===== src/rtl/ssp_pkg.sv =====
// Shared types and constants for the SSP transmit/receive logic.
package ssp_pkg;

    // Default word width; also the number of data bits per frame.
    localparam int unsigned SSP_DATA_W   = 8;
    localparam int unsigned SSP_BITCNT_W = $clog2(SSP_DATA_W);

    typedef enum logic [1:0] {
        SSP_TX_IDLE  = 2'd0,
        SSP_TX_SYNC  = 2'd1,
        SSP_TX_SHIFT = 2'd2
    } ssp_tx_state_t;

    // Counter width able to hold 0..n-1, never narrower than one bit.
    function automatic int unsigned ssp_cnt_w(input int unsigned n);
        return (n > 1) ? $clog2(n) : 1;
    endfunction

endpackage


===== src/rtl/ssp_tx_logic_if.sv =====
// TxFIFO-to-serializer handshake: head-of-FIFO word, non-empty flag and pop pulse.
interface ssp_tx_logic_if
    import ssp_pkg::*;
#(
    parameter int unsigned DATA_W = SSP_DATA_W
) ();

    logic [DATA_W-1:0] TX_DATA;
    logic              TX_READY;
    logic              TX_READ;

    // FIFO side
    modport master (
        output TX_DATA,
        output TX_READY,
        input  TX_READ
    );

    // Serializer side
    modport slave (
        input  TX_DATA,
        input  TX_READY,
        output TX_READ
    );

endinterface


===== src/rtl/ssp_clk_div.sv =====
// Serial clock divider: SSPCLKOUT = PCLK / (2*HALF_DIV), plus one-cycle
// strobes on the PCLK cycle before each SSPCLKOUT edge.
module ssp_clk_div
    import ssp_pkg::*;
#(
    parameter int unsigned HALF_DIV = 1
) (
    input  logic PCLK,
    input  logic CLEAR_B,
    output logic SSPCLKOUT,
    output logic rise_tick,
    output logic fall_tick
);

    localparam int unsigned    CNT_W   = ssp_cnt_w(HALF_DIV);
    localparam logic [CNT_W-1:0] CNT_MAX = CNT_W'(HALF_DIV - 1);

    logic [CNT_W-1:0] div_cnt_q, div_cnt_d;
    logic             clk_q;
    logic             toggle;

    // Half-period counter; toggle marks the last cycle of each half period
    always_comb begin
        toggle    = (div_cnt_q == CNT_MAX);
        div_cnt_d = toggle ? '0 : div_cnt_q + CNT_W'(1);
    end

    // Counter and serial clock registers
    always_ff @(posedge PCLK or posedge CLEAR_B) begin
        if (CLEAR_B) begin
            div_cnt_q <= '0;
            clk_q     <= 1'b0;
        end else begin
            div_cnt_q <= div_cnt_d;
            if (toggle) begin
                clk_q <= ~clk_q;
            end
        end
    end

    assign SSPCLKOUT = clk_q;
    // Strobes are combinational so state clocked on them lands with the SSPCLKOUT edge
    assign rise_tick = toggle & ~clk_q;
    assign fall_tick = toggle & clk_q;

endmodule


===== src/rtl/ssp_tx_logic.sv =====
// SSP transmit serializer: pops words from the TxFIFO and sends frames of
// one frame-sync period followed by DATA_W data bits.
// Build option: define SSP_TX_LSB_FIRST_EN to send bits LSB first
// (default is MSB first); frame timing does not change.
module ssp_tx_logic
    import ssp_pkg::*;
#(
    parameter int unsigned DATA_W   = SSP_DATA_W,
    parameter int unsigned HALF_DIV = 1
) (
    input  logic           PCLK,
    input  logic           CLEAR_B,
    ssp_tx_logic_if.slave  fifo,
    output logic           SSPCLKOUT,
    output logic           SSPFSSOUT,
    output logic           SSPTXD,
    output logic           SSPOE_B
);

    // Package width is reused for the default build; other widths derive their own.
    localparam int unsigned BITCNT_W =
        (DATA_W == SSP_DATA_W) ? SSP_BITCNT_W : ssp_cnt_w(DATA_W);

    localparam logic [1:0] IDLE  = SSP_TX_IDLE;
    localparam logic [1:0] SYNC  = SSP_TX_SYNC;
    localparam logic [1:0] SHIFT = SSP_TX_SHIFT;

`ifdef SSP_TX_LSB_FIRST_EN
    localparam int unsigned FIRST_BIT = 0;
    localparam int unsigned NEXT_BIT  = 1;

    function automatic logic [DATA_W-1:0] shift_out(input logic [DATA_W-1:0] v);
        return v >> 1;
    endfunction
`else
    localparam int unsigned FIRST_BIT = DATA_W - 1;
    localparam int unsigned NEXT_BIT  = DATA_W - 2;

    function automatic logic [DATA_W-1:0] shift_out(input logic [DATA_W-1:0] v);
        return v << 1;
    endfunction
`endif

    logic                rise_tick;
    logic                fall_tick_unused;

    logic [1:0]          state_q, state_d;
    logic [DATA_W-1:0]   shreg_q, shreg_d;
    logic [BITCNT_W-1:0] bitcnt_q, bitcnt_d;
    logic                fss_q, fss_d;
    logic                txd_q, txd_d;
    logic                oe_b_q, oe_b_d;
    logic                read_q, read_d;
    logic                load;

    ssp_clk_div #(
        .HALF_DIV (HALF_DIV)
    ) u_clk_div (
        .PCLK      (PCLK),
        .CLEAR_B   (CLEAR_B),
        .SSPCLKOUT (SSPCLKOUT),
        .rise_tick (rise_tick),
        .fall_tick (fall_tick_unused)
    );

    // Frame sequencer; advances only on the cycle before SSPCLKOUT rises
    always_comb begin
        state_d  = state_q;
        shreg_d  = shreg_q;
        bitcnt_d = bitcnt_q;
        fss_d    = fss_q;
        txd_d    = txd_q;
        oe_b_d   = oe_b_q;
        read_d   = 1'b0;
        load     = 1'b0;

        case (state_q)
            IDLE: begin
                if (rise_tick && fifo.TX_READY) begin
                    load = 1'b1;
                end
            end
            SYNC: begin
                if (rise_tick) begin
                    fss_d    = 1'b0;
                    txd_d    = shreg_q[FIRST_BIT];
                    bitcnt_d = BITCNT_W'(DATA_W - 1);
                    state_d  = SHIFT;
                end
            end
            SHIFT: begin
                if (rise_tick) begin
                    if (bitcnt_q != '0) begin
                        shreg_d  = shift_out(shreg_q);
                        txd_d    = shreg_q[NEXT_BIT];
                        bitcnt_d = bitcnt_q - BITCNT_W'(1);
                    end else if (fifo.TX_READY) begin
                        // Chain straight into the next frame with no idle gap
                        load = 1'b1;
                    end else begin
                        state_d = IDLE;
                        oe_b_d  = 1'b1;
                        txd_d   = 1'b0;
                        fss_d   = 1'b0;
                    end
                end
            end
            default: begin
                state_d = IDLE;
                oe_b_d  = 1'b1;
                txd_d   = 1'b0;
                fss_d   = 1'b0;
            end
        endcase

        // Pop and capture happen on the same edge; TX_READ is high the following cycle
        if (load) begin
            shreg_d = fifo.TX_DATA;
            read_d  = 1'b1;
            fss_d   = 1'b1;
            oe_b_d  = 1'b0;
            txd_d   = 1'b0;
            state_d = SYNC;
        end
    end

    // State and output registers; reset drops any word already popped
    always_ff @(posedge PCLK or posedge CLEAR_B) begin
        if (CLEAR_B) begin
            state_q  <= IDLE;
            shreg_q  <= '0;
            bitcnt_q <= '0;
            fss_q    <= 1'b0;
            txd_q    <= 1'b0;
            oe_b_q   <= 1'b1;
            read_q   <= 1'b0;
        end else begin
            state_q  <= state_d;
            shreg_q  <= shreg_d;
            bitcnt_q <= bitcnt_d;
            fss_q    <= fss_d;
            txd_q    <= txd_d;
            oe_b_q   <= oe_b_d;
            read_q   <= read_d;
        end
    end

    assign SSPFSSOUT    = fss_q;
    assign SSPTXD       = txd_q;
    assign SSPOE_B      = oe_b_q;
    assign fifo.TX_READ = read_q;

endmodule


===== src/flat_wrapper.sv =====
// flat-port wrapper written by rule: the top's interface ports become plain ports
module ssp_tx_logic_flat import ssp_pkg::*;
#(
    parameter int unsigned DATA_W   = SSP_DATA_W,
    parameter int unsigned HALF_DIV = 1
)
  (PCLK, CLEAR_B, SSPCLKOUT, SSPFSSOUT, SSPTXD, SSPOE_B, fifo_TX_DATA, fifo_TX_READY, fifo_TX_READ);
  ssp_tx_logic_if #(.DATA_W(DATA_W)) fifo_i ();
  input  logic PCLK;
  input  logic CLEAR_B;
  output logic SSPCLKOUT;
  output logic SSPFSSOUT;
  output logic SSPTXD;
  output logic SSPOE_B;
  input wire logic [$bits(fifo_i.TX_DATA)-1:0] fifo_TX_DATA;
  input wire logic [$bits(fifo_i.TX_READY)-1:0] fifo_TX_READY;
  output wire logic [$bits(fifo_i.TX_READ)-1:0] fifo_TX_READ;
  assign fifo_i.TX_DATA = fifo_TX_DATA;
  assign fifo_i.TX_READY = fifo_TX_READY;
  assign fifo_TX_READ = fifo_i.TX_READ;
  ssp_tx_logic #(.DATA_W(DATA_W), .HALF_DIV(HALF_DIV)) u_core (.PCLK(PCLK), .CLEAR_B(CLEAR_B), .fifo(fifo_i), .SSPCLKOUT(SSPCLKOUT), .SSPFSSOUT(SSPFSSOUT), .SSPTXD(SSPTXD), .SSPOE_B(SSPOE_B));
endmodule

===== config.mk =====
export PLATFORM = asap7
export DESIGN_NAME = ssp_tx_logic_flat
export DESIGN_NICKNAME = d
export VERILOG_FILES = /design/src/rtl/ssp_pkg.sv /design/src/rtl/ssp_tx_logic_if.sv /design/src/rtl/ssp_clk_div.sv /design/src/rtl/ssp_tx_logic.sv /design/src/flat_wrapper.sv
export SDC_FILE = /design/constraint.sdc
export NUM_CORES = 1
export LEC_CHECK = 0
export BUFFER_PORTS_ARGS = -buffer_cell BUFx4_ASAP7_75t_R
export CORE_AREA = 1.2 1.2 7.1 7.3
export CORNER = BC
export CTS_BUF_LIST = BUFx8_ASAP7_75t_R BUFx16f_ASAP7_75t_R
export DETAILED_ROUTE_END_ITERATION = 6
export DIE_AREA = 0 0 8.3 8.5
export SLEW_MARGIN = 20
export SYNTH_ARGS = -nofsm -noshare
export SYNTH_HDL_FRONTEND = slang
export SYNTH_SLANG_ARGS = --single-unit

===== constraint.sdc =====
# times in ps, capacitances in fF
create_clock -name PCLK -period 260 [get_ports PCLK]
set_input_delay 65 -clock PCLK [delete_from_list [all_inputs] [get_ports PCLK]]
set_output_delay 65 -clock PCLK [all_outputs]
set_load 0.5 [all_outputs]

===== asap7_excerpts/config.mk =====
# Excerpt of asap7/config.mk
# A value set with ?= is a default, which the design's own settings replace.
export DONT_USE_CELLS          = *x1p*_ASAP7* *xp*_ASAP7*
export DONT_USE_CELLS          += SDF* ICG*
export MIN_ROUTING_LAYER       ?= M2
export MIN_CLK_ROUTING_LAYER   ?= M4
export MAX_ROUTING_LAYER       ?= M7

===== asap7_excerpts/tech.lef =====
# Excerpt of asap7/lef/asap7_tech_1x_201209.lef
LAYER M1
  TYPE ROUTING ;
  DIRECTION VERTICAL ;
  PITCH 0.036 ;
  WIDTH 0.018 ;
END M1
LAYER M2
  TYPE ROUTING ;
  DIRECTION HORIZONTAL ;
  WIDTH 0.018 ;
  PITCH 0.045 0.036 ;
END M2
LAYER M3
  TYPE ROUTING ;
  DIRECTION VERTICAL ;
  PITCH 0.036 ;
  WIDTH 0.018 ;
END M3
LAYER M4
  TYPE ROUTING ;
  DIRECTION HORIZONTAL ;
  PITCH 0.048 ;
  WIDTH 0.024 ;
END M4
LAYER M5
  TYPE ROUTING ;
  DIRECTION VERTICAL ;
  PITCH 0.048 ;
  WIDTH 0.024 ;
END M5
LAYER M6
  TYPE ROUTING ;
  DIRECTION HORIZONTAL ;
  PITCH 0.064 ;
  WIDTH 0.032 ;
END M6
LAYER M7
  TYPE ROUTING ;
  DIRECTION VERTICAL ;
  PITCH 0.064 ;
  WIDTH 0.032 ;
  TYPE ROUTING ;
  DIRECTION VERTICAL ;
END M7
# Excerpt of asap7/lef/asap7sc7p5t_28_R_1x_220121a.lef
SITE asap7sc7p5t
  CLASS CORE ;
  SIZE 0.054 BY 0.270 ;
END asap7sc7p5t

===== asap7_excerpts/setRC.tcl =====
# Excerpt of asap7/setRC.tcl
# Resistance in kohm and capacitance in fF, per um of wire. Final timing uses extracted values instead.
set_layer_rc -layer M2 -resistance 4.62311E-02 -capacitance 1.84542E-01
set_layer_rc -layer M3 -resistance 3.63251E-02 -capacitance 1.53955E-01
set_layer_rc -layer M4 -resistance 2.03083E-02 -capacitance 1.89434E-01
set_layer_rc -layer M5 -resistance 1.93005E-02 -capacitance 1.71593E-01
set_layer_rc -layer M6 -resistance 1.18619E-02 -capacitance 1.76146E-01
set_layer_rc -layer M7 -resistance 1.25311E-02 -capacitance 1.47030E-01
set_wire_rc -signal -resistance 3.23151E-02 -capacitance 1.73323E-01
set_wire_rc -clock -resistance 5.13971E-02 -capacitance 1.44549E-01

===== asap7_excerpts/cells.lib =====
/* An excerpt, not the whole library; the values are those that the flow read. It holds, for a
   selection of cell families, the type with the most total area after synthesis of run 1. It also
   covers part of the worst setup path after synthesis of run 1. Some of that path's arcs have their
   delay table, with only the index points near the path's slews and loads. Where several tables fit
   an arc's edges, the slowest sets its delay; tables that set no delay on this path are left out.
   Units and nominal conditions, the same in each file, are given once. Other cells, attributes and
   tables are omitted. */
/* asap7/lib/NLDM/asap7sc7p5t_AO_RVT_FF_nldm_211120.lib.gz */
library (asap7sc7p5t_AO_RVT_FF_nldm_211120) {
  delay_model : table_lookup;
  capacitive_load_unit (1,ff);
  leakage_power_unit : "1pW";
  time_unit : "1ps";
  voltage_unit : "1V";
  input_threshold_pct_fall : 50;
  input_threshold_pct_rise : 50;
  nom_temperature : 0;
  nom_voltage : 0.77;
  output_threshold_pct_fall : 50;
  output_threshold_pct_rise : 50;
  slew_lower_threshold_pct_fall : 10;
  slew_lower_threshold_pct_rise : 10;
  slew_upper_threshold_pct_fall : 90;
  slew_upper_threshold_pct_rise : 90;
  operating_conditions (PVT_0P77V_0C) {
    process : 1;
    temperature : 0;
    voltage : 0.77;
  }
  lu_table_template (delay_template_7x7_x1) {
    variable_1 : input_net_transition;
    variable_2 : total_output_net_capacitance;
  }
  cell (AO221x1_ASAP7_75t_R) {
    area : 0.1458;
    leakage_power () {
      value : 77.6341;
    }
    pin (Y) {
      direction : output;
      function : "(A1 * A2) + (B1 * B2) + (C)";
      timing () {
        related_pin : "C";
        timing_sense : positive_unate;
        timing_type : combinational;
        when : "(A1 * !A2 * B1 * !B2)";
        cell_fall (delay_template_7x7_x1) {
          index_1 ("10, 20, 40");
          index_2 ("0.72, 1.44, 2.88");
          values ( \
            "22.1031, 24.6781, 28.9409", \
            "24.3661, 26.9338, 31.2034", \
            "28.2095, 30.8302, 35.1951" \
          );
        }
      }
    }
    pin (A1) {
      direction : input;
      capacitance : 0.524398;
    }
    pin (A2) {
      direction : input;
      capacitance : 0.490212;
    }
    pin (B1) {
      direction : input;
      capacitance : 0.570435;
    }
    pin (B2) {
      direction : input;
      capacitance : 0.537586;
    }
    pin (C) {
      direction : input;
      capacitance : 0.534412;
    }
  }
}
/* asap7/lib/NLDM/asap7sc7p5t_INVBUF_RVT_FF_nldm_220122.lib.gz */
library (asap7sc7p5t_INVBUF_RVT_FF_nldm_211120) {
  lu_table_template (delay_template_7x7_x1) {
    variable_1 : input_net_transition;
    variable_2 : total_output_net_capacitance;
  }
  cell (INVx1_ASAP7_75t_R) {
    area : 0.04374;
    leakage_power () {
      value : 32.6162;
    }
    pin (Y) {
      direction : output;
      function : "!A";
      timing () {
        related_pin : "A";
        timing_sense : negative_unate;
        timing_type : combinational;
        cell_rise (delay_template_7x7_x1) {
          index_1 ("5, 10");
          index_2 ("0.72, 1.44, 2.88");
          values ( \
            "5.14806, 7.10554, 10.9386", \
            "6.61307, 8.77241, 12.5882" \
          );
        }
      }
    }
    pin (A) {
      direction : input;
      capacitance : 0.683716;
    }
  }
}
/* asap7/lib/NLDM/asap7sc7p5t_SIMPLE_RVT_FF_nldm_211120.lib.gz */
library (asap7sc7p5t_SIMPLE_RVT_FF_nldm_250407) {
  lu_table_template (delay_template_7x7) {
    variable_1 : input_net_transition;
    variable_2 : total_output_net_capacitance;
  }
  cell (AND3x2_ASAP7_75t_R) {
    area : 0.10206;
    pin (Y) {
      direction : output;
      function : "(A * B * C)";
      timing () {
        related_pin : "C";
        timing_sense : positive_unate;
        timing_type : combinational;
        cell_fall (delay_template_7x7) {
          index_1 ("5, 10");
          index_2 ("2.88, 5.76");
          values ( \
            "15.2737, 18.9831", \
            "16.9892, 20.7051" \
          );
        }
      }
    }
    pin (A) {
      direction : input;
      capacitance : 0.654126;
    }
    pin (B) {
      direction : input;
      capacitance : 0.612335;
    }
    pin (C) {
      direction : input;
      capacitance : 0.645518;
    }
  }
  cell (NAND2x2_ASAP7_75t_R) {
    area : 0.1458;
    pin (Y) {
      direction : output;
      function : "(!A) + (!B)";
      timing () {
        related_pin : "B";
        timing_sense : negative_unate;
        timing_type : combinational;
        cell_rise (delay_template_7x7) {
          index_1 ("10, 20");
          index_2 ("2.88, 5.76, 11.52");
          values ( \
            "10.0419, 14.0515, 21.8378", \
            "12.9648, 17.418, 25.23" \
          );
        }
      }
    }
    pin (A) {
      direction : input;
      capacitance : 2.09909;
    }
    pin (B) {
      direction : input;
      capacitance : 2.22176;
    }
  }
  cell (NOR2x1_ASAP7_75t_R) {
    area : 0.08748;
    cell_leakage_power : 45.8729;
    leakage_power () {
      value : 45.8729;
    }
    pin (Y) {
      direction : output;
      function : "(!A * !B)";
      timing () {
        related_pin : "B";
        timing_sense : negative_unate;
        timing_type : combinational;
        cell_fall (delay_template_7x7) {
          index_1 ("20, 40");
          index_2 ("0.72, 1.44, 2.88");
          values ( \
            "8.81029, 11.4265, 15.6103", \
            "11.1162, 14.5169, 20.0074" \
          );
        }
      }
    }
    pin (A) {
      direction : input;
      capacitance : 1.08944;
    }
    pin (B) {
      direction : input;
      capacitance : 1.10419;
    }
  }
}
/* asap7/lib/NLDM/asap7sc7p5t_SEQ_RVT_FF_nldm_220123.lib */
library (asap7sc7p5t_SEQ_RVT_FF_nldm_220123) {
  cell (DFFASRHQNx1_ASAP7_75t_R) {
    area : 0.37908;
    leakage_power () {
      value : 190.671;
    }
    pin (QN) {
      direction : output;
      function : "IQN";
    }
    pin (CLK) {
      direction : input;
      capacitance : 0.503152;
    }
    pin (D) {
      direction : input;
      capacitance : 0.623429;
    }
    pin (RESETN) {
      direction : input;
      capacitance : 0.802909;
    }
    pin (SETN) {
      direction : input;
      capacitance : 1.16446;
    }
    ff (IQN,IQNN) {
      clear : "!SETN";
      clocked_on : "CLK";
      next_state : "!D";
      preset : "!RESETN";
    }
  }
}

# Cells and area after synthesis of run 1, for the excerpt's cell types

Instances and area:

| cell             | count | area (um2) |
|---|---|---|
| DFFASRHQNx1      | 17    | 6.444 |
| AO221x1          | 6     | 0.875 |
| INVx1            | 19    | 0.831 |
| NOR2x1           | 9     | 0.787 |
| NAND2x2          | 1     | 0.146 |
| AND3x2           | 1     | 0.102 |
| other types (20) | 40    | 4.126 |
| all cells        | 93    | 13.312 |

# Slew, load and delay along the worst setup path after synthesis of run 1

Ideal clock, no wire load.

Kind: input-to-reg
Arrival at the input port: 65.0 ps

Arc by arc:

| cell    | arc    | edges        | input transition (ps) | output load (fF) | arc delay (ps) |
|---|---|---|---|---|---|
| AND3x2  | C to Y | fall to fall | 0.0                   | 4.79             | 16.0 |
| NAND2x2 | B to Y | fall to rise | 15.2                  | 7.95             | 18.8 |
| NOR2x1  | B to Y | rise to fall | 30.1                  | 0.53             | 9.2 |
| AO221x1 | C to Y | fall to fall | 10.1                  | 0.68             | 22.0 |
| INVx1   | A to Y | fall to rise | 8.8                   | 0.62             | 6.0 |

Arrival time: 136.9 ps
Required time: 245.3 ps
Path slack: 108.4 ps

==> metrics.md, run 1 <==
| Metric | Value |
|---|---|
| Netlist Area Pre-Place | `13.3 um2` |
| Int Power | `0.293 mW` |
| Post-synth top cells | `INVx1, DFFASRHQNx1, NOR2x1` |
| Post-CTS Setup Inserts | `0` |
| 1st-pass router iterations | `3` |
| Largest net degree at the start of global routing | `18` |
| Final core utilization | `0.488` |
| DR iter-0 viols | `26` |
| # IOs | `16` |
| PwrDens | `25600 nW/um2` |
| Worst r2r src | `u_core.bitcnt_q[0]` |
| Net Sw Frac | `0.322` |
| Critical Path AT | `153 ps` |
| Crit share post-route | `0.837` |
| Pre-CTS setup slack | `79.9 ps` |
| CTS Buf Count | `3` |
| Post-DP HPWL | `176 um` |
| Worst Reg2Reg Path Length in Cells | `5` |
| M2 Use GR | `0.0927` |
| Syn. warnings | `1` |
| DR vias | `914` |
| Most common cell in the netlist | `INVx1` |
| Number of remaining DRC errors | `0` |
| Setup_tns | `0 ps` |
| Final WS setup | `42.3 ps` |
| Post-Route WL | `228 um` |
| Routed Antenna Nets | `0` |
| Worst-Margin Slew | `66.2 ps` |
| Vias in the first global route | `858` |
| Hold WC Path Type | `reg -> reg` |
| DR WL M4 | `16 um` |
| Worst Setup Start Kind | `flop` |
| Crit Path Class | `reg -> out` |
| Synth top area share | `0.484` |
| P_leak | `7.34 nW` |
| Worst-path fanout max | `10` |
| Share of cells above drive strength 1 | `0.234` |
| Longest Clk Path Bufs | `2` |
| H-tree levels | `1` |
| WL M2 | `90 um` |
| Initial Util | `0.384` |
| Clk slew on worst S/H paths | `11 ps` |
| Final Hold Fails | `0` |
| Top_reg_cell synth | `DFFASRHQNx1` |
| CTS Hold Buffers Added | `0` |
| Seq/Total Area, Yosys | `0.484` |
| Number of vias per cell | `5.44` |
| HP Start | `u_core.u_clk_div.SSPCLKOUT` |
| Routed length per instance | `1.36 um` |
| Synth cell types | `26` |
| R2R Setup Slk | `84 ps` |
| Clock power frac | `0.198` |
| DR WL M3 | `107 um` |
| Die H | `8.50 um` |
| Resize count post-CTS | `0` |
| Core area | `34.6 um2` |
| M3 usage | `0.0815` |
| Area grow syn2layout | `26.9%` |
| Hold Path Stages | `0` |
| Nets | `136` |
| Worst Setup End Kind | `output port` |
| Die width | `8.30 um` |
| Synth Instances | `93` |
| Post-synth ARST share | `1.00` |
| Layer with the highest usage | `M2` |
| CP required | `195 ps` |
| IO buf count | `15` |
| Clock Sinks | `17` |
| Post-synth top area cell | `DFFASRHQNx1` |
| M4 GRT Util | `0.0154` |
| Setup-failing EPs final | `0` |
| Fin crit period | `218 ps` |
| CTS root buffer | `BUFx8` |
| ANT cells | `0` |
| Final Slew Violations | `0` |
| Relative slew margins | `0.793` |
| Yosys reg bits | `17` |
| Grt total ovfl | `0` |
| Fmax achieved | `4590 MHz` |
| RSZ-0062 raised after global routing | `no` |
| Critical Path Start | `u_core.state_q[0]` |
| RD Place Congestion | `0.453` |
| Outcome | `complete, no violations` |
| Die ar. | `70.6 um2` |
| Maximum Capacitance Violations | `0` |
| FILL cells | `198` |
| Combinational power share | `0.313` |
| Reg power frac | `0.489` |
| Clock Skew | `1.15 ps` |
| Mapped Avg Cell Area | `0.143 um2` |
| Global-route wire length before repair | `376 um` |
| Total GRT Usage | `0.0430` |
| Synth area leaders | `DFFASRHQNx1, AO221x1, INVx1` |
| NetSw | `0.139 mW` |
| CTS tree | `built` |
| Worst ir drop on vdd | `13.2 mV` |
| # rows | `22` |
| Overall Power | `0.432 mW` |
| Worst skew pair latency | `33 ps` |
worst max-delay path, stage by stage, from the launching register on:
cell	delay, ps
DFFASRHQNx1	67
INVx1	27
BUFx4	24
final cells by class:
type,instances,area [um2],share of cell area
multi-input cells,51,5.41,0.320
inverters,19,0.831,0.0492
clock inverters,1,0.0437,0.00259
clock buffers,3,0.525,0.0311
well taps,44,1.28,0.0759
repair buffers,16,1.62,0.0958
flip-flops and latches,17,6.44,0.381
tie cells,17,0.744,0.0440
worst paths after layout:
check | end
max reg2reg | u_core.shreg_q[3]
max in group asynchronous | u_core.SSPOE_B
max | SSPFSSOUT
min reg2reg | u_core.u_clk_div.SSPCLKOUT
min | u_core.u_clk_div.SSPCLKOUT
min in group asynchronous | u_core.shreg_q[4]
state kept, by name, indices dropped and copies added, names as in the netlist:
signal	flops
u_core.u_clk_div.SSPCLKOUT	1
u_core.fifo.TX_READ	1
u_core.SSPOE_B	1
u_core.shreg_q	8
u_core.state_q	2
u_core.SSPTXD	1
u_core.bitcnt_q	3
power by group through the flow:
| stage | sequential [mW] | combinational (mW) | clock [mW] |
|---|---|---|---|
| 3_3_place_gp | 0.213 | 0.135 | 0 |
| 4_1_cts | 0.211 | 0.136 | 0.0871 |
| 5_1_grt | 0.216 | 0.144 | 0.0905 |
| 6_report | 0.211 | 0.135 | 0.0857 |
| 2_1_floorplan | 0.180 | 0.156 | 0 |
| 3_5_place_dp | 0.213 | 0.136 | 0 |
through the flow:
stage / area (um2) / hold slack (ps) / instances
final: 16.9 / 44.2 / 168
after floorplan: 14.0 / 43.0 / 109
after global routing: 16.9 / 46.1 / 168
after detailed placement: 16.3 / 48.1 / 164
after global placement: 16.3 / 47.9 / 164
after CTS: 16.9 / 44.1 / 168
per-layer routing:
metal / part of all wire / vias to the layer above
M1: - / 357
M2: 0.39 / 505
M3: 0.47 / 37
M4: 0.070 / 15
M5: 0.061 / 0
M6: 0 / 0
M7: 0 / -
kinds of logic (layout without fill, tap and decap cells):
logic type	after synthesis	after routing	synth area share
compound gates	23	23	0.210
buf+inv	24	39	0.106
flops	17	17	0.484
other cells	1	17	0.00329
simple gates	28	28	0.196
placed cells by master (no fill, tap or decap):
cell         netlist  routed
AOI21x1            2       2
OA21x2             3       3
BUFx8              0       3
AND2x2             1       1
AO221x1            6       6
AO22x1             1       1
DFFASRHQNx1       17      17
INVx1             19      20
AND5x1             1       1
AO21x1             4       4
BUFx3              2       1
NAND2x2            1       1
OR3x1              3       3
OAI21x1            1       1
BUFx4              0      15
AO32x1             3       3
AO21x2             2       2
NOR2x1             9       9
TIEHIx1            1      17
AO31x2             1       1
NAND2x1            6       6
OR3x2              1       1
AND4x1             2       2
AND3x2             1       1
AND3x1             2       2
OR4x1              1       1
Note: power is estimated with default switching activity, not from simulation.
==> run 2, diff against run 1 <==
Clock period 260 ps to 215 ps, I/O delays scaled along.
==> metrics.md, run 2 (synthesized netlist as in run 1, its figures left out) <==
| Metric | Value |
|---|---|
| Share of cells above drive strength 1 | `0.234 (unchanged)` |
| Worst Setup Start Kind | `flop` |
| DR vias | `927 (+1.4%)` |
| # rows | `22 (unchanged)` |
| Final Slew Violations | `0 (unchanged)` |
| Clock Sinks | `17 (unchanged)` |
| DR iter-0 viols | `21 (-19%)` |
| Most frequent cells in the layout | `INVx1, DFFASRHQNx1, TIEHIx1` |
| Worst-Margin Slew | `106 ps (+39.5 ps)` |
| Multi-input gate area | `5.41 um2 (unchanged)` |
| FF+latch area | `6.44 um2 (unchanged)` |
| Clock Skew | `1.13 ps (-0.0130 ps)` |
| IO buf count | `15 (unchanged)` |
| Hold WC Path Type | `in -> reg` |
| ANT cells | `0 (unchanged)` |
| Die ar. | `70.6 um2 (unchanged)` |
| CTS root buffer | `BUFx8` |
| Post-DP HPWL | `181 um (+2.9%)` |
| Clk slew on worst S/H paths | `11 ps (about the same)` |
| Largest regs | `u_core.shreg_q (8), u_core.bitcnt_q (3), u_core.state_q (2)` |
| Area grow syn2layout | `26.9% (unchanged)` |
| CTS Buf Count | `3 (unchanged)` |
| Relative slew margins | `0.670 (-0.124)` |
| 1st-pass router iterations | `2 (-1)` |
| Worst ir drop on vdd | `16.4 mV (+24%)` |
| Number of vias per cell | `5.52 (+1.4%)` |
| Setup_tns | `0 ps (unchanged)` |
| Non-filler instance count after layout | `168 (unchanged)` |
| Placed insts | `164 (unchanged)` |
| Largest register FFs | `8 (unchanged)` |
| RSZ-0062 raised after global routing | `no` |
| Vias in the first global route | `950 (+11%)` |
| Final Hold Fails | `0 (unchanged)` |
| Fin crit period | `205 ps` |
| Worst-path fanout max | `10 (unchanged)` |
| Maximum Capacitance Violations | `0 (unchanged)` |
| Initial Util | `0.384 (unchanged)` |
| # IOs | `16 (unchanged)` |
| Routed Antenna Nets | `0 (unchanged)` |
| CTS tree | `built` |
| Post-CTS Setup Inserts | `0 (unchanged)` |
| Crit Path Class | `reg -> out` |
| Die H | `8.50 um (unchanged)` |
| Die width | `8.30 um (unchanged)` |
| Largest net degree at the start of global routing | `18 (unchanged)` |
| CP required | `161 ps (-34 ps)` |
| Top reg by flops | `u_core.shreg_q` |
| Leading cell type in the layout, fill and taps excluded | `INVx1` |
| Routed length per instance | `1.36 um (unchanged)` |
| Global-route wire length before repair | `386 um (+2.7%)` |
| Core area | `34.6 um2 (unchanged)` |
| Setup-failing EPs final | `0 (unchanged)` |
| Post-Route WL | `228 um (unchanged)` |
| P_leak | `7.34 nW (about the same)` |
| Total GRT Usage | `0.0441 (+0.00106)` |
| Number of remaining DRC errors | `0 (unchanged)` |
| CTS Hold Buffers Added | `0 (unchanged)` |
| Nets | `136 (unchanged)` |
| Grt total ovfl | `0 (unchanged)` |
| Outcome | `complete, no violations` |
| PwrDens | `31200 nW/um2 (+22%)` |
| H-tree levels | `1 (unchanged)` |
| Worst skew pair latency | `33 ps (about the same)` |
| Longest Clk Path Bufs | `2 (unchanged)` |
| RD Place Congestion | `0.452 (-0.31%)` |
| FILL cells | `186 (-6.1%)` |
| Resize count post-CTS | `0 (unchanged)` |
| Worst hold slack | `41.0 ps (-3.25 ps)` |
| Crit share post-route | `0.953` |
| Critical Path AT | `151 ps (-2 ps)` |
| Fmax achieved | `4880 MHz` |
| Worst Setup End Kind | `output port` |
## run 2: per-layer routing
layer  part of all wire  routed length [um]  track usage
M2                 0.37                  84       0.0875
M3                 0.49                 111       0.0908
M4                0.070                  16       0.0160
M5                0.066                  15       0.0214
M6                    0                   0            0
M7                    0                   0            0
## run 2: final cells by class
class                           instances  share of cell area
Sequential cell                        17               0.381
Multi-Input combinational cell         51               0.320
Timing Repair Buffer                   16              0.0958
Tap cell                               44              0.0759
Inverter                               19              0.0492
Tie cell                               17              0.0440
Clock buffer                            3              0.0311
Clock inverter                          1             0.00259
## run 2: where the power goes
group	switching (mW)	leakage (nW)	total [mW]	internal, mW
clock	0.0387	0.473	0.103	0.0643
sequential	0.0555	2.03	0.249	0.193
combinational	0.0752	4.84	0.176	0.101
## run 2: worst max-delay path, cell delays in order (launching register included)
cell         delay, ps
DFFASRHQNx1         66
INVx1               27
BUFx4               24
## run 2: metrics by stage
stage	instance area, um2	setup WS, ps	power, mW	util
after CTS	16.9	10.1	0.530	0.488
final	16.9	10.2	0.527	0.488
after floorplan	14.0	63.4	0.407	-
after detailed placement	16.3	46.4	0.427	0.471
after global placement	16.3	47.7	0.424	0.471
after global routing	16.9	3.97	0.548	0.488
## run 2: path summary, 6_finish.rpt
kind | cells past startpoint | endpoint | startpoint | slack, ps
max | 2 | SSPFSSOUT | u_core.state_q[0] | 10
min | 2 | u_core.shreg_q[0] | fifo_TX_DATA[0] | 41
max reg2reg | 5 | u_core.shreg_q[2] | u_core.state_q[0] | 44
min reg2reg | 0 | u_core.u_clk_div.SSPCLKOUT | u_core.u_clk_div.SSPCLKOUT | 44
max in group asynchronous | 2 | u_core.SSPOE_B | CLEAR_B | 122
min in group asynchronous | 2 | u_core.fifo.TX_READ | CLEAR_B | 49
==> run 3, diff against run 2 <==
Settings changed: REMOVE_ABC_BUFFERS set to 1.
==> metrics.md, run 3 (synthesized netlist as in run 1, its figures left out) <==
| Metric | Value |
|---|---|
| Worst-Margin Slew | `104 ps (-1.46 ps)` |
| Worst ir drop on vdd | `14.7 mV (-11%)` |
| Post-CTS Setup Inserts | `0 (unchanged)` |
| Post-DP HPWL | `179 um (-1.3%)` |
| FF+latch area | `6.44 um2 (unchanged)` |
| Crit-path cells | `INVx1 > BUFx4` |
| Number of remaining DRC errors | `0 (unchanged)` |
| CP required | `161 ps (about the same)` |
| Top reg by flops | `u_core.shreg_q` |
| Largest register FFs | `8 (unchanged)` |
| Largest regs | `u_core.shreg_q (8), u_core.bitcnt_q (3), u_core.state_q (2)` |
| H-tree levels | `1 (unchanged)` |
| Die width | `8.30 um (unchanged)` |
| Grt total ovfl | `0 (unchanged)` |
| IO buf count | `15 (unchanged)` |
| Total GRT Usage | `0.0451 (+0.00103)` |
| Relative slew margins | `0.674 (+0.00456)` |
| Clock Sinks | `17 (unchanged)` |
| Final Hold Fails | `0 (unchanged)` |
| P_leak | `7.36 nW (+0.22%)` |
| Setup-failing EPs final | `0 (unchanged)` |
| Setup_tns | `0 ps (unchanged)` |
| DR vias | `946 (+2.0%)` |
| Worst-path fanout max | `10 (unchanged)` |
| ANT cells | `0 (unchanged)` |
| Largest net degree at the start of global routing | `18 (unchanged)` |
| Critical Path Start | `u_core.state_q[0]` |
| Share of cells above drive strength 1 | `0.242 (+0.00806)` |
| Routed length per instance | `1.39 um (+2.6%)` |
| Final Cell Area | `16.9 um2 (about the same)` |
| Clock Skew | `0.981 ps (-0.152 ps)` |
| CTS Buf Count | `3 (unchanged)` |
| Worst skew pair latency | `33 ps (about the same)` |
| Most frequent cells in the layout | `INVx1, DFFASRHQNx1, TIEHIx1` |
| RSZ-0062 raised after global routing | `no` |
| Critical Path AT | `154 ps (+3 ps)` |
| Nets | `136 (unchanged)` |
| FILL cells | `200 (+7.5%)` |
| Die H | `8.50 um (unchanged)` |
| Longest Clk Path Bufs | `2 (unchanged)` |
| Crit Path Class | `reg -> out` |
| RD Place Congestion | `0.462 (+2.2%)` |
| Area grow syn2layout | `27.0% (about the same)` |
| 1st-pass router iterations | `2 (unchanged)` |
| Placed inst area | `16.3 um2 (unchanged)` |
| Worst Setup Start Kind | `flop` |
| Global-route wire length before repair | `392 um (+1.6%)` |
| Vias in the first global route | `903 (-4.9%)` |
| Die ar. | `70.6 um2 (unchanged)` |
| Maximum Capacitance Violations | `0 (unchanged)` |
| Slowest stage delay, CP | `67 ps (about the same)` |
| # rows | `22 (unchanged)` |
| Critical-path top delay cell | `DFFASRHQNx1` |
| DR iter-0 viols | `20 (-4.8%)` |
| Initial Util | `0.384 (unchanged)` |
| CTS root buffer | `BUFx8` |
| Worst Setup End Kind | `output port` |
| Worst r2r src | `u_core.state_q[0]` |
| Hold WC Path Type | `in -> reg` |
| Core area | `34.6 um2 (unchanged)` |
| Final Slew Violations | `0 (unchanged)` |
| Number of vias per cell | `5.63 (+2.0%)` |
| Outcome | `complete, no violations` |
| Buf/Inv on CP | `2 (unchanged)` |
| Post-Route WL | `234 um (+2.6%)` |
| Routed Antenna Nets | `0 (unchanged)` |
| Fin crit period | `208 ps (+3.15 ps)` |
| Overall Power | `0.531 mW (+0.62%)` |
| CP delay by family, top | `flip-flops` |
| PwrDens | `31400 nW/um2 (+0.53%)` |
| Resize count post-CTS | `0 (unchanged)` |
| HP Start | `fifo_TX_DATA[0]` |
| Leading cell type in the layout, fill and taps excluded | `INVx1` |
| Crit share post-route | `0.967 (+0.0147)` |
| Clk slew on worst S/H paths | `11 ps (about the same)` |
| CTS tree | `built` |
| Fmax achieved | `4810 MHz (-1.5%)` |
| CTS Hold Buffers Added | `0 (unchanged)` |
| Multi-input gate area | `5.41 um2 (unchanged)` |
| # IOs | `16 (unchanged)` |
run 3: worst reg2reg max path, delay by kind of cell, from the launching register on:
kind                   cells  stage delay [ps]
DFF                        1               67
and+or+nand+nor            3               62
AOI/OAI and AO/OA          1               23
buffers and inverters      1                7
run 3: final timing paths:
kind | endpoint | slack (ps) | cells after the start
worst min register to register | u_core.u_clk_div.SSPCLKOUT | 44 | 0
min in group asynchronous | u_core.shreg_q[2] | 49 | 2
max in group asynchronous | u_core.SSPOE_B | 123 | 2
worst min-delay path | u_core.shreg_q[0] | 41 | 2
worst max register to register | u_core.shreg_q[1] | 43 | 5
worst max-delay path | SSPFSSOUT | 7 | 2
run 3: per-layer routing:
layer,routed length (um),vias up,share of wire,GRT usage
M7,0,-,0,0
M6,0,0,0,0
M5,10,0,0.043,0.0220
M4,15,16,0.064,0.0118
M3,114,50,0.49,0.0885
M2,93,523,0.40,0.0985
M1,-,357,-,-
run 3: cell type report:
type	count	area share
Tap cell	44	0.0759
Multi-Input combinational cell	51	0.320
Timing Repair Buffer	16	0.0957
Inverter	19	0.0491
Clock inverter	1	0.00345
Tie cell	17	0.0440
Sequential cell	17	0.381
Clock buffer	3	0.0310
run 3: where the power goes:
part           switching (mW)  internal [mW]  leakage, nW  total (mW)
clock network          0.0419         0.0647        0.489       0.107
logic                  0.0749          0.101         4.84       0.175
registers              0.0555          0.193         2.03       0.248
total                   0.172          0.358         7.36       0.531
run 3: per-stage QoR:
step                      hold WS, ps  utilization  cells  setup slack [ps]
after floorplan                  43.0            -    104              53.5
after global placement           48.5        0.471    164              44.4
after detailed placement         47.9        0.471    164              43.5
after CTS                        40.6        0.488    168              6.88
after global routing             40.7        0.488    168              1.23
final                            41.0        0.488    168              7.06
